$ cat src/rtl/gcd_stein.sv
// rtl/gcd_stein.sv - binary GCD (Stein) engine with valid/ready on operands and result
module gcd_stein #(
  parameter int XLEN  = 16,
  parameter int CNT_W = 8
) (
  input  logic             clk_i,
  input  logic             rst_i,
  input  logic             in_valid_i,
  output logic             in_ready_o,
  input  logic [XLEN-1:0]  a_i,
  input  logic [XLEN-1:0]  b_i,
  output logic             out_valid_o,
  input  logic             out_ready_i,
  output logic [XLEN-1:0]  gcd_o,
  output logic [CNT_W-1:0] cycles_o
);

  localparam int KW = $clog2(XLEN + 1);
  localparam logic [KW-1:0]    K_ONE   = KW'(1);
  localparam logic [CNT_W-1:0] CNT_ONE = CNT_W'(1);
  localparam logic [CNT_W-1:0] CNT_MAX = {CNT_W{1'b1}};

  typedef enum logic [1:0] {
    IDLE = 2'd0,
    CALC = 2'd1,
    DONE = 2'd2
  } state_t;

  state_t           state_q, state_d;
  logic [XLEN-1:0]  a_q, a_d;
  logic [XLEN-1:0]  b_q, b_d;
  logic [KW-1:0]    k_q, k_d;
  logic [CNT_W-1:0] cnt_q, cnt_d;
  logic [CNT_W-1:0] cyc_q, cyc_d;
  logic [XLEN-1:0]  res_q, res_d;
  logic [CNT_W-1:0] cnt_inc;

  always_ff @(posedge clk_i) begin
    if (rst_i) begin
      state_q <= IDLE;
      a_q     <= '0;
      b_q     <= '0;
      k_q     <= '0;
      cnt_q   <= '0;
      cyc_q   <= '0;
      res_q   <= '0;
    end else begin
      state_q <= state_d;
      a_q     <= a_d;
      b_q     <= b_d;
      k_q     <= k_d;
      cnt_q   <= cnt_d;
      cyc_q   <= cyc_d;
      res_q   <= res_d;
    end
  end

  assign cnt_inc = (cnt_q == CNT_MAX) ? cnt_q : cnt_q + CNT_ONE;

  always_comb begin
    state_d = state_q;
    a_d     = a_q;
    b_d     = b_q;
    k_d     = k_q;
    cnt_d   = cnt_q;
    cyc_d   = cyc_q;
    res_d   = res_q;
    case (state_q)
      IDLE: begin
        if (in_valid_i) begin
          a_d   = a_i;
          b_d   = b_i;
          k_d   = '0;
          cnt_d = '0;
          // A zero operand short-circuits straight to the result.
          if (a_i == '0) begin
            res_d   = b_i;
            cyc_d   = '0;
            state_d = DONE;
          end else if (b_i == '0) begin
            res_d   = a_i;
            cyc_d   = '0;
            state_d = DONE;
          end else begin
            state_d = CALC;
          end
        end
      end
      CALC: begin
        cnt_d = cnt_inc;
        if (a_q == b_q) begin
          res_d   = a_q << k_q;
          cyc_d   = cnt_inc;
          state_d = DONE;
        end else if (!a_q[0] && !b_q[0]) begin
          a_d = a_q >> 1;
          b_d = b_q >> 1;
          k_d = k_q + K_ONE;
        end else if (!a_q[0]) begin
          a_d = a_q >> 1;
        end else if (!b_q[0]) begin
          b_d = b_q >> 1;
        end else if (a_q > b_q) begin
          a_d = (a_q - b_q) >> 1;
        end else begin
          b_d = (b_q - a_q) >> 1;
        end
      end
      DONE: begin
        if (out_ready_i) begin
          state_d = IDLE;
        end
      end
      default: state_d = IDLE;
    endcase
  end

  assign in_ready_o  = (state_q == IDLE);
  assign out_valid_o = (state_q == DONE);
  assign gcd_o       = res_q;
  assign cycles_o    = cyc_q;

endmodule
$ cat config.mk
export PLATFORM = ihp-sg13g2
export DESIGN_NAME = gcd_stein
export DESIGN_NICKNAME = d
export VERILOG_FILES = /design/src/rtl/gcd_stein.sv
export SDC_FILE = /design/constraint.sdc
export NUM_CORES = 1
export LEC_CHECK = 0
export BUFFER_PORTS_ARGS = -buffer_cell sg13g2_buf_1
export CAP_MARGIN = 20
export CORE_MARGIN = 35
export CORE_UTILIZATION = 50
export CTS_CLUSTER_SIZE = 4
export DETAILED_ROUTE_END_ITERATION = 10
export GPL_ROUTABILITY_DRIVEN = 0
export PLACE_DENSITY = 0.76
export SYNTH_ARGS = -nofsm -noshare
export SYNTH_HDL_FRONTEND = slang
export SYNTH_SLANG_ARGS = --single-unit
$ cat constraint.sdc
create_clock -name clk_i -period 1.72 [get_ports clk_i]
set_clock_uncertainty 0.05 [all_clocks]
set_input_delay 0.344 -clock clk_i [delete_from_list [all_inputs] [get_ports clk_i]]
set_output_delay 0.344 -clock clk_i [all_outputs]
set_load 0.1 [all_outputs]
==> summary.md, run 1 <==
| Metric | Value |
|---|---|
| Status | `finished with violations` |
| Violated checks | `max-fanout violations, negative setup slack` |
| Rows | `40` |
| # diodes | `0` |
| Mapped cell area | `0.0122 mm^2` |
| Synthesized area per cell | `12.8 um^2` |
| DR iter-0 viols | `730` |
| Total core area | `0.0235 mm^2` |
| Setup violators final | `62` |
| Commonest non-fill, non-tap cells in the layout | `buf_1, o21ai_1, nor2_1` |
| Num CTS Buffers | `17` |
| Critical-path maximum fanout | `5` |
| CTS tree | `built` |
| WP data required | `1.84 ns` |
| # Taps | `0` |
| Slew @ Worst Pin | `0.444 ns` |
| Post-synthesis sequential area ratio | `28.6%` |
| Main area contributors after synthesis | `dfrbpq_1, o21ai_1, a21oi_1, nor2_1, a221oi_1` |
| First-pass GRT wire length | `53500 um` |
| Clock tree buffer depth | `2` |
| Initial Util | `51.8%` |
| Post-DP HPWL | `27400 um` |
| Final Hold Vio Count | `0` |
| Clk root buf | `buf_8` |
| Max-fanout violation count | `1` |
| I/O Buffers | `61` |
| GRT Overall Usage | `8.92%` |
| # nets final | `1362` |
| Max_slew headroom | `82.3%` |
| Worst path cell trace | `buf_2 -> nand2b_1 -> a221oi_1 -> buf_2 -> o21ai_1 -> a221oi_1 -> buf_2 -> nand2_2 -> buf_1 -> o21ai_1 -> xnor2_1 -> a221oi_1 -> mux2_1 -> nor2_2` |
| Clock sinks | `71` |
| Max Cap Viol | `0` |
| Worst skew pair latency | `0.30 ns` |
| Initial antenna violation count | `0` |
| VDD IR max | `15.8 mV` |
| Die X | `226 um` |
| Largest net degree at the start of global routing | `17` |
| Fin worst setup slack | `-0.261 ns` |
| Most common cell after layout, fill and taps aside | `buf_1` |
| Vias in the first global route | `7979` |
| Wire per inst | `26.5 um` |
| Layout cell share with drive strength beyond 1 | `13.2%` |
| Placed cell count | `1261` |
| Max Freq | `0.505 GHz` |
| Pwr per Cell Area | `455 mW/mm^2` |
| Drt via density | `6.31` |
| Leakage power | `562 nW` |
| Area Growth Syn to Fin | `32.9%` |
| Unique masters post-synth | `38` |
| Max Slew Vio Count | `0` |
| Cell Area, Placed | `0.0143 mm^2` |
| Worst Hold Class | `input pin to register` |
| CP max stage delay | `0.21 ns` |
| Htree depth | `4` |
| Fin cells | `1333` |
| Congestion Overflow GR | `0` |
| Critical path's slowest cell | `dfrbpq_2` |
| Final min period | `1.98 ns` |
| Main synth FF type | `dfrbpq_1` |
| CP Capture Type | `register` |
| Data arrival, critical path | `2.10 ns` |
| Vias | `8410` |
| Total Wirelength | `35400 um` |
| Die ar. | `0.0511 mm^2` |
| Tcrit/Tclk final | `115%` |
| DRT Pass-1 Iters | `5` |
| IO Count | `62` |
| Clock transition at path regs | `0.03 ns` |
| Synth Register Bits | `71` |
| Drt drc | `0` |
| Antenna-violating nets left | `0` |
| Cts hold-fix bufs | `0` |
| Top cell type's share of synthesized area | `28.6%` |
| Synthesis warning total | `1` |
| Design Area, Final | `0.0162 mm^2` |
| Setup CP Type | `register to register` |
| RSZ-0062 raised after global routing | `yes` |
| Die extent in y | `226 um` |
| Post-Syn Instances | `948` |
| CP Launch Type | `register` |
| Post-synth top area cell | `dfrbpq_1` |
## flip-flops by register name (all words and copies together), names as in the netlist
name / cells
k_q: 5
gcd_o: 16
cycles_o: 8
cnt_q: 8
b_q: 16
a_q: 16
state_q: 2
## repair_timing
action	CTS	global route
setup buffers	29	21
setup endpoints to repair	63	65
pin swaps	58	61
gates resized for setup	88	39
## area by class of cell
class	instances	area, um^2
clock inverters	9	49.0
fillers	1170	7340
inverters	34	191
multi-input cells	739	7770
flip-flops and latches	71	3490
clock buffers	17	749
repair buffers	392	3400
tie cells	71	515
## worst paths after layout
kind,start,to,slack (ns),cells after the start
setup / recovery,b_q[1],b_q[9],-0.26,14
hold / removal,out_ready_i,state_q[1],0.21,3
hold reg to reg,cycles_o[2],cycles_o[2],0.24,2
setup reg to reg,b_q[1],b_q[9],-0.26,14
## cell usage after synthesis (24+ instances only)
cell and count:
o21ai_1 100, nor2_1 91, a21oi_1 89, nand2_1 73, dfrbpq_1 71, buf_1 60
a221oi_1 45, nand2b_1 35, xnor2_1 35, inv_1 33, nor2b_1 33, nand3_1 30
nor3_1 28, a21o_1 26, and2_1 24
## stage by stage
stage	setup TNS, ns	power (mW)	worst slack [ns]	util [%]	hold slack [ns]
after floorplan	-0.280	4.15	-0.0941	-	0.246
after global placement	-21.49	4.83	-0.450	60.9	0.233
after detailed placement	-22.95	4.87	-0.464	60.9	0.235
after CTS	-7.82	7.16	-0.192	67.4	0.173
after global routing	-17.83	7.67	-0.365	68.8	0.184
final	-11.84	7.36	-0.261	68.8	0.206
## critical path: cells and delay by family (launching register included)
family | cells | cell delay, ns
and+or+nand+nor | 3 | 0.19
AOI/OAI and AO/OA | 5 | 0.68
muxes | 1 | 0.15
DFF | 1 | 0.21
xor gates and xnor gates | 1 | 0.13
buffers and inverters | 4 | 0.44
## where the power goes
group,total (mW),internal (mW),switching (mW)
Clock,2.03,1.41,0.618
Sequential,2.48,2.41,0.0673
Combinational,2.85,1.21,1.65
## per-layer routing
layer	GRT usage [%]	vias to the layer above	wire (um)
Metal2	22.2	3794	17000
Metal1	-	4077	-
Metal4	0.561	18	3220
Metal3	13.8	521	15000
Metal5	0	-	129
## cells by family (layout without fill, tap and decap cells)
kind of cell | after synthesis | after routing | share of synthesized area, %
compound gates | 281 | 281 | 24.1
xor+xnor | 42 | 42 | 5.01
buf+inv | 137 | 452 | 10.2
flops | 71 | 71 | 28.6
mux | 18 | 18 | 2.68
other cells | 1 | 71 | 0.0596
simple gates | 398 | 398 | 29.4
No activity file was read; power rests on OpenSTA's default activity.
==> inputs of run 2 (changes only) <==
Settings changed: GPL_TIMING_DRIVEN from default to 0.
==> run 2 against run 1 <==
  * The run still ends with max-fanout violations, negative setup slack unresolved
  * Critical path depth grew 3
  * Die area is the same
  * Via count grew 5.6%
  * Combinational power grew 13%
  * Non-clock buffer count shrank 52
  * Critical endpoint is now cycles_o[7]
==> summary.md, run 2 (synthesis results as in run 1) <==
| Metric | Value |
|---|---|
| Status | `finished with violations` |
| Violated checks | `max-fanout violations, negative setup slack` |
| Initial antenna violation count | `0 (unchanged)` |
| DRT Pass-1 Iters | `5 (unchanged)` |
| Max-fanout violation count | `1 (unchanged)` |
| # diodes | `0 (unchanged)` |
| Seq pwr share | `31.7% (-2.0 points)` |
| Worst Hold Class | `input pin to register` |
| Max Cap Viol | `0 (unchanged)` |
| CP Capture Type | `register` |
| Psw | `2.51 mW (+7.5%)` |
| Critical path's slowest cell | `dfrbpq_1` |
| Max Freq | `0.466 GHz (-7.7%)` |
| Num CTS Buffers | `17 (unchanged)` |
| Total Wirelength | `42700 um (+21%)` |
| Rows | `40 (unchanged)` |
| Wire per inst | `33.2 um (+25%)` |
| Worst path cell trace | `buf_8 -> xnor2_1 -> nand4_1 -> nor3_2 -> buf_1 -> nand4_1 -> buf_2 -> nand2_2 -> o21ai_1 -> or2_1 -> buf_8 -> buf_16 -> buf_16 -> buf_16 -> buf_1 -> a21oi_2 -> nor2_2` |
| Max Slew Vio Count | `0 (unchanged)` |
| # nets final | `1310 (-3.8%)` |
| Power share of the clock group | `26.9% (-0.6 points)` |
| Htree depth | `4 (unchanged)` |
| Largest net degree at the start of global routing | `17 (unchanged)` |
| Register-to-register setup slack | `-0.43 ns (-0.17 ns)` |
| Most frequent CP cell | `buf_16` |
| Fin worst setup slack | `-0.427 ns (-0.166 ns)` |
| Global routing usage on Metal2 | `24.9% (+2.8 points)` |
| Placement Setup Slack | `-0.996 ns (-0.531 ns)` |
| Die X | `226 um (unchanged)` |
| Congestion Overflow GR | `0 (unchanged)` |
| Net Sw Frac | `32.1% (+0.43 points)` |
| Clock transition at path regs | `0.03 ns (about the same)` |
| Cell Area, Placed | `0.0137 mm^2 (-4.6%)` |
| Slew @ Worst Pin | `0.516 ns (+0.0720 ns)` |
| Final Hold Vio Count | `0 (unchanged)` |
| Vias in the first global route | `8057 (+0.98%)` |
| Leakage power | `548 nW (-2.5%)` |
| Drt via density | `6.90 (+9.4%)` |
| Setup CP Type | `register to register` |
| Design Area, Final | `0.0170 mm^2 (+5.0%)` |
| Metal3 GRT Util | `15.6% (+1.8 points)` |
| Most common cell after layout, fill and taps aside | `buf_1` |
| Commonest non-fill, non-tap cells in the layout | `buf_1, o21ai_1, tiehi` |
| Int Pwr | `5.30 mW (+5.4%)` |
| Drt drc | `0 (unchanged)` |
| Data arrival, critical path | `2.27 ns (+0.17 ns)` |
| Die extent in y | `226 um (unchanged)` |
| # Taps | `0 (unchanged)` |
| CP Launch Type | `register` |
| WP data required | `1.84 ns (about the same)` |
| VDD IR max | `31.0 mV (+96%)` |
| GR peak layer | `Metal2` |
| Setup violators final | `63 (+1.6%)` |
| Logic pwr share | `41.4% (+2.6 points)` |
| Post-DP HPWL | `30500 um (+11%)` |
| Pwr per Cell Area | `460 mW/mm^2 (+1.0%)` |
| Area Growth Syn to Fin | `39.5%` |
| Die ar. | `0.0511 mm^2 (unchanged)` |
| I/O Buffers | `60 (-1.6%)` |
| CTS tree | `built` |
| First-pass GRT wire length | `59800 um (+12%)` |
| DR iter-0 viols | `1085 (+49%)` |
| Clock sinks | `71 (unchanged)` |
| Layout cell share with drive strength beyond 1 | `19.3% (+6.1 points)` |
| GRT Overall Usage | `10.3% (+1.4 points)` |
| Worst skew pair latency | `0.31 ns (about the same)` |
| Total core area | `0.0235 mm^2 (unchanged)` |
| Antenna-violating nets left | `0 (unchanged)` |
| Grt Metal4 use | `1.61% (+1.1 points)` |
| RSZ-0062 raised after global routing | `yes` |
| Critical-path maximum fanout | `8 (+3)` |
| IO Count | `62 (unchanged)` |
| Vias | `8880 (+5.6%)` |
| Tcrit/Tclk final | `125% (+9.7 points)` |
| Max_slew headroom | `79.4% (-2.9 points)` |
| Initial Util | `51.8% (unchanged)` |
| Final min period | `2.15 ns (+0.166 ns)` |
| CP max stage delay | `0.23 ns (+0.02 ns)` |
| Clock tree buffer depth | `2 (unchanged)` |
| Clk root buf | `buf_8` |
run 2: cell count changes in the layout (fill, tap and decap cells not counted), moves of 4 or more:
cell	previous run	this run
a21oi_1	67	54
nand2_1	68	64
nand2_2	9	13
buf_2	51	45
nor2_1	77	69
nor2_2	14	22
buf_1	315	230
a21oi_2	25	38
buf_4	5	10
buf_16	20	35
buf_8	18	43
run 2: timing repair:
action | 4_1_cts | 5_1_grt
hold buffers | 0 | 0
pin swaps | 88 | 55
setup buffers | 94 | 47
gates resized for setup | 198 | 72
hold endpoints to repair | 0 | 0
endpoints found under the setup margin | 71 | 71
run 2: through the flow:
stage	setup TNS [ns]	cells	util, %	hold slack (ns)	total power, mW
CTS	-13.85	1260	69.8	0.166	7.46
finish	-21.89	1287	72.2	0.197	7.81
global placement	-21.71	1078	55.9	0.233	4.68
floorplan	-0.280	1018	-	0.246	4.15
detailed placement	-48.90	1147	58.1	0.238	4.81
global route	-28.80	1287	72.2	0.172	8.06
run 2: worst max-delay path, delay by kind of cell, from the launching register on:
family                    cells  cell delay [ns]
DFF                           1             0.23
xor gates and xnor gates      1             0.10
and+or+nand+nor               6             0.73
AOI/OAI and AO/OA             2             0.17
buffers and inverters         8             0.71
run 2: path summary, 6_finish.rpt:
kind              cells past startpoint     endpoint   startpoint
setup / recovery                     17  cycles_o[7]       a_q[8]
hold / removal                        3   state_q[1]  out_ready_i
setup reg to reg                     17  cycles_o[7]       a_q[8]
hold reg to reg                       2  cycles_o[2]  cycles_o[2]
run 2: power by group through the flow:
| stage | Clock, mW | Sequential, mW | Combinational [mW] |
|---|---|---|---|
| after CTS | 2.10 | 2.46 | 2.91 |
| after floorplan | 0 | 2.55 | 1.61 |
| final | 2.10 | 2.47 | 3.23 |
| after global placement | 0 | 2.46 | 2.22 |
| after global routing | 2.19 | 2.48 | 3.39 |
| after detailed placement | 0 | 2.47 | 2.34 |
run 2: layout make-up:
class,count,area [um^2]
Fill cell,1066,6540
Inverter,34,196
Clock buffer,23,793
Buffer,89,1170
Timing Repair Buffer,251,2860
Sequential cell,71,3490
Tie cell,71,515
Clock inverter,9,49.0
Multi-Input combinational cell,739,7900
run 2: per-layer routing:
metal / up-vias / wire (um)
Metal5: - / 277
Metal4: 48 / 6550
Metal3: 849 / 17300
Metal2: 4001 / 18600
Metal1: 3982 / -
==> inputs of run 3 (changes only) <==
Settings changed: SKIP_LAST_GASP from default to 1.
==> run 3 against run 2 <==
  * The flow still finishes with violations (max-fanout violations, negative setup slack)
  * Core utilization is 0.43 points higher
  * Wire length is 0.29% higher
  * Critical path depth is 1 lower
  * Design area is 0.60% higher
  * Maximum frequency is 0.24% higher
  * Largest power group unchanged
  * Sequential power hardly changed
  * Highest routed layer unchanged
  * Flip-flop and latch count stayed put
  * Combinational power is 1% higher
==> summary.md, run 3 (synthesis results as in run 1) <==
| Metric | Value |
|---|---|
| Status | `finished with violations` |
| Violated checks | `max-fanout violations, negative setup slack` |
| # nets final | `1305 (-0.38%)` |
| Final min period | `2.14 ns (-0.00516 ns)` |
| Cts hold-fix bufs | `0 (unchanged)` |
| Total Wirelength | `42800 um (+0.29%)` |
| Most common cell after layout, fill and taps aside | `buf_1` |
| Setup CP Type | `register to register` |
| Leakage power | `542 nW (-1.1%)` |
| CP Launch Type | `register` |
| Critical-path maximum fanout | `6 (-2)` |
| First-pass GRT wire length | `59600 um (-0.37%)` |
| Drt via density | `7.03 (+1.9%)` |
| Clk root buf | `buf_8` |
| Clock transition at path regs | `0.03 ns (about the same)` |
| CP Capture Type | `register` |
| Max-fanout violation count | `1 (unchanged)` |
| HP Start | `out_ready_i` |
| I/O Buffers | `60 (unchanged)` |
| Register area | `0.00349 mm^2 (-0.10%)` |
| Global routing usage on Metal2 | `25.2% (+0.22 points)` |
| Fin worst setup slack | `-0.422 ns (+0.00516 ns)` |
| Layout cell share with drive strength beyond 1 | `18.6% (-0.70 points)` |
| Area Growth Syn to Fin | `40.3%` |
| GRT Overall Usage | `10.3% (-0.019 points)` |
| Cell Area, Placed | `0.0137 mm^2 (unchanged)` |
| IO Count | `62 (unchanged)` |
| DRT Pass-1 Iters | `7 (+2)` |
| Die X | `226 um (unchanged)` |
| Pwr per Cell Area | `459 mW/mm^2 (-0.18%)` |
| Congestion Overflow GR | `0 (unchanged)` |
| RSZ-0062 raised after global routing | `yes` |
| Antenna-violating nets left | `0 (unchanged)` |
| Rows | `40 (unchanged)` |
| Fillcell total | `1072 (+0.56%)` |
| Worst skew pair latency | `0.30 ns (about the same)` |
| Worst Hold Class | `input pin to register` |
| Critical path's slowest cell | `nor4_2` |
| WP data required | `1.84 ns (about the same)` |
| Slew @ Worst Pin | `0.556 ns (+0.0402 ns)` |
| Clock tree buffer depth | `2 (unchanged)` |
| CP Buf/Inv Count | `8 (unchanged)` |
| Final Hold Vio Count | `0 (unchanged)` |
| Post-DP HPWL | `30500 um (unchanged)` |
| R2r startpoint | `b_q[10]` |
| Num CTS Buffers | `17 (unchanged)` |
| Max Cap Viol | `0 (unchanged)` |
| Most frequent CP cell | `buf_16` |
| Max_slew headroom | `77.8% (-1.6 points)` |
| Largest net degree at the start of global routing | `17 (unchanged)` |
| Worst setup startpoint | `b_q[10]` |
| Data arrival, critical path | `2.26 ns (about the same)` |
| Metal3 GRT Util | `15.5% (-0.11 points)` |
| Total core area | `0.0235 mm^2 (unchanged)` |
| Tcrit/Tclk final | `125% (-0.30 points)` |
| Clock sinks | `71 (unchanged)` |
| GR peak layer | `Metal2` |
| # diodes | `0 (unchanged)` |
| Multi-input gate area | `0.00783 mm^2 (-0.83%)` |
| VDD IR max | `7.52 mV (-76%)` |
| Design Area, Final | `0.0171 mm^2 (+0.60%)` |
| Crit-path leading delay family | `buffers and inverters` |
| Initial Util | `51.8% (unchanged)` |
| Commonest non-fill, non-tap cells in the layout | `buf_1, o21ai_1, nor2_1, tiehi, nand2_1` |
| Vias | `9012 (+1.5%)` |
| CP max stage delay | `0.24 ns (about the same)` |
| CTS tree | `built` |
| Grt Metal4 use | `1.48% (-0.13 points)` |
| # Taps | `0 (unchanged)` |
| Placement Setup Slack | `-0.996 ns (unchanged)` |
| Wire per inst | `33.4 um (+0.68%)` |
| Max Freq | `0.467 GHz (+0.24%)` |
| Drt drc | `0 (unchanged)` |
| Initial antenna violation count | `0 (unchanged)` |
| Setup violators final | `62 (-1.6%)` |
| DR iter-0 viols | `1117 (+2.9%)` |
| Register-to-register setup slack | `-0.42 ns (about the same)` |
| Htree depth | `4 (unchanged)` |
| Die ar. | `0.0511 mm^2 (unchanged)` |
| Die extent in y | `226 um (unchanged)` |
| Worst path cell trace | `buf_8 -> xor2_1 -> nor4_2 -> buf_1 -> buf_1 -> nand4_1 -> buf_2 -> nand2_2 -> o21ai_1 -> or2_1 -> buf_8 -> buf_16 -> buf_16 -> buf_16 -> a221oi_1 -> nor3_1` |
| Vias in the first global route | `8039 (-0.22%)` |
| Max Slew Vio Count | `0 (unchanged)` |
-- run 3: changes by cell type in the layout (fill, tap and decap cells not counted), sizes merged --
cell  change
buf       -5
-- run 3: per-layer routing --
| metal | share of wire [%] | wire (um) |
|---|---|---|
| Metal4 | 17 | 7170 |
| Metal2 | 42 | 18100 |
| Metal5 | 1.0 | 438 |
| Metal3 | 40 | 17100 |
-- run 3: worst min-delay path, stage by stage --
cell and delay [ns]:
buf_1 0.05, nand2b_1 0.08, a21oi_2 0.06
-- run 3: repair_timing --
item	4_1_cts	5_1_grt
endpoints found under the setup margin	71	71
setup buffers	94	45
resized for setup	187	81
pin swaps	85	72
-- run 3: path summary, 6_finish.rpt --
| path | endpoint | cells after the start |
|---|---|---|
| worst max-delay path | gcd_o[4] | 16 |
| worst min-delay path | state_q[1] | 3 |
| worst max register to register | gcd_o[4] | 16 |
| worst min register to register | cycles_o[2] | 2 |
-- run 3: layout make-up --
type | count | share of cell area, %
sequential | 71 | 20.4
inverter | 34 | 1.15
tie | 71 | 3.02
clock buffer | 23 | 4.64
clock inverter | 9 | 0.287
timing repair buffer | 249 | 18.0
multi-input combinational | 739 | 45.9
buffer | 86 | 6.61
-- run 3: per-stage QoR --
step / power (mW) / hold WS [ns] / std cells / utilization, % / TNS, ns
2_1_floorplan: 4.15 / 0.246 / 1018 / - / -0.280
3_3_place_gp: 4.68 / 0.233 / 1078 / 55.9 / -21.71
3_5_place_dp: 4.81 / 0.238 / 1147 / 58.1 / -48.90
4_1_cts: 7.43 / 0.166 / 1260 / 69.3 / -14.02
5_1_grt: 8.10 / 0.188 / 1282 / 72.6 / -26.02
6_report: 7.84 / 0.217 / 1282 / 72.6 / -20.63
-- run 3: where the power goes --
group          total (mW)  internal, mW  switching, mW
logic                3.27          1.48           1.79
registers            2.48          2.41         0.0658
clock network        2.09          1.45          0.646
total                7.84          5.34           2.50
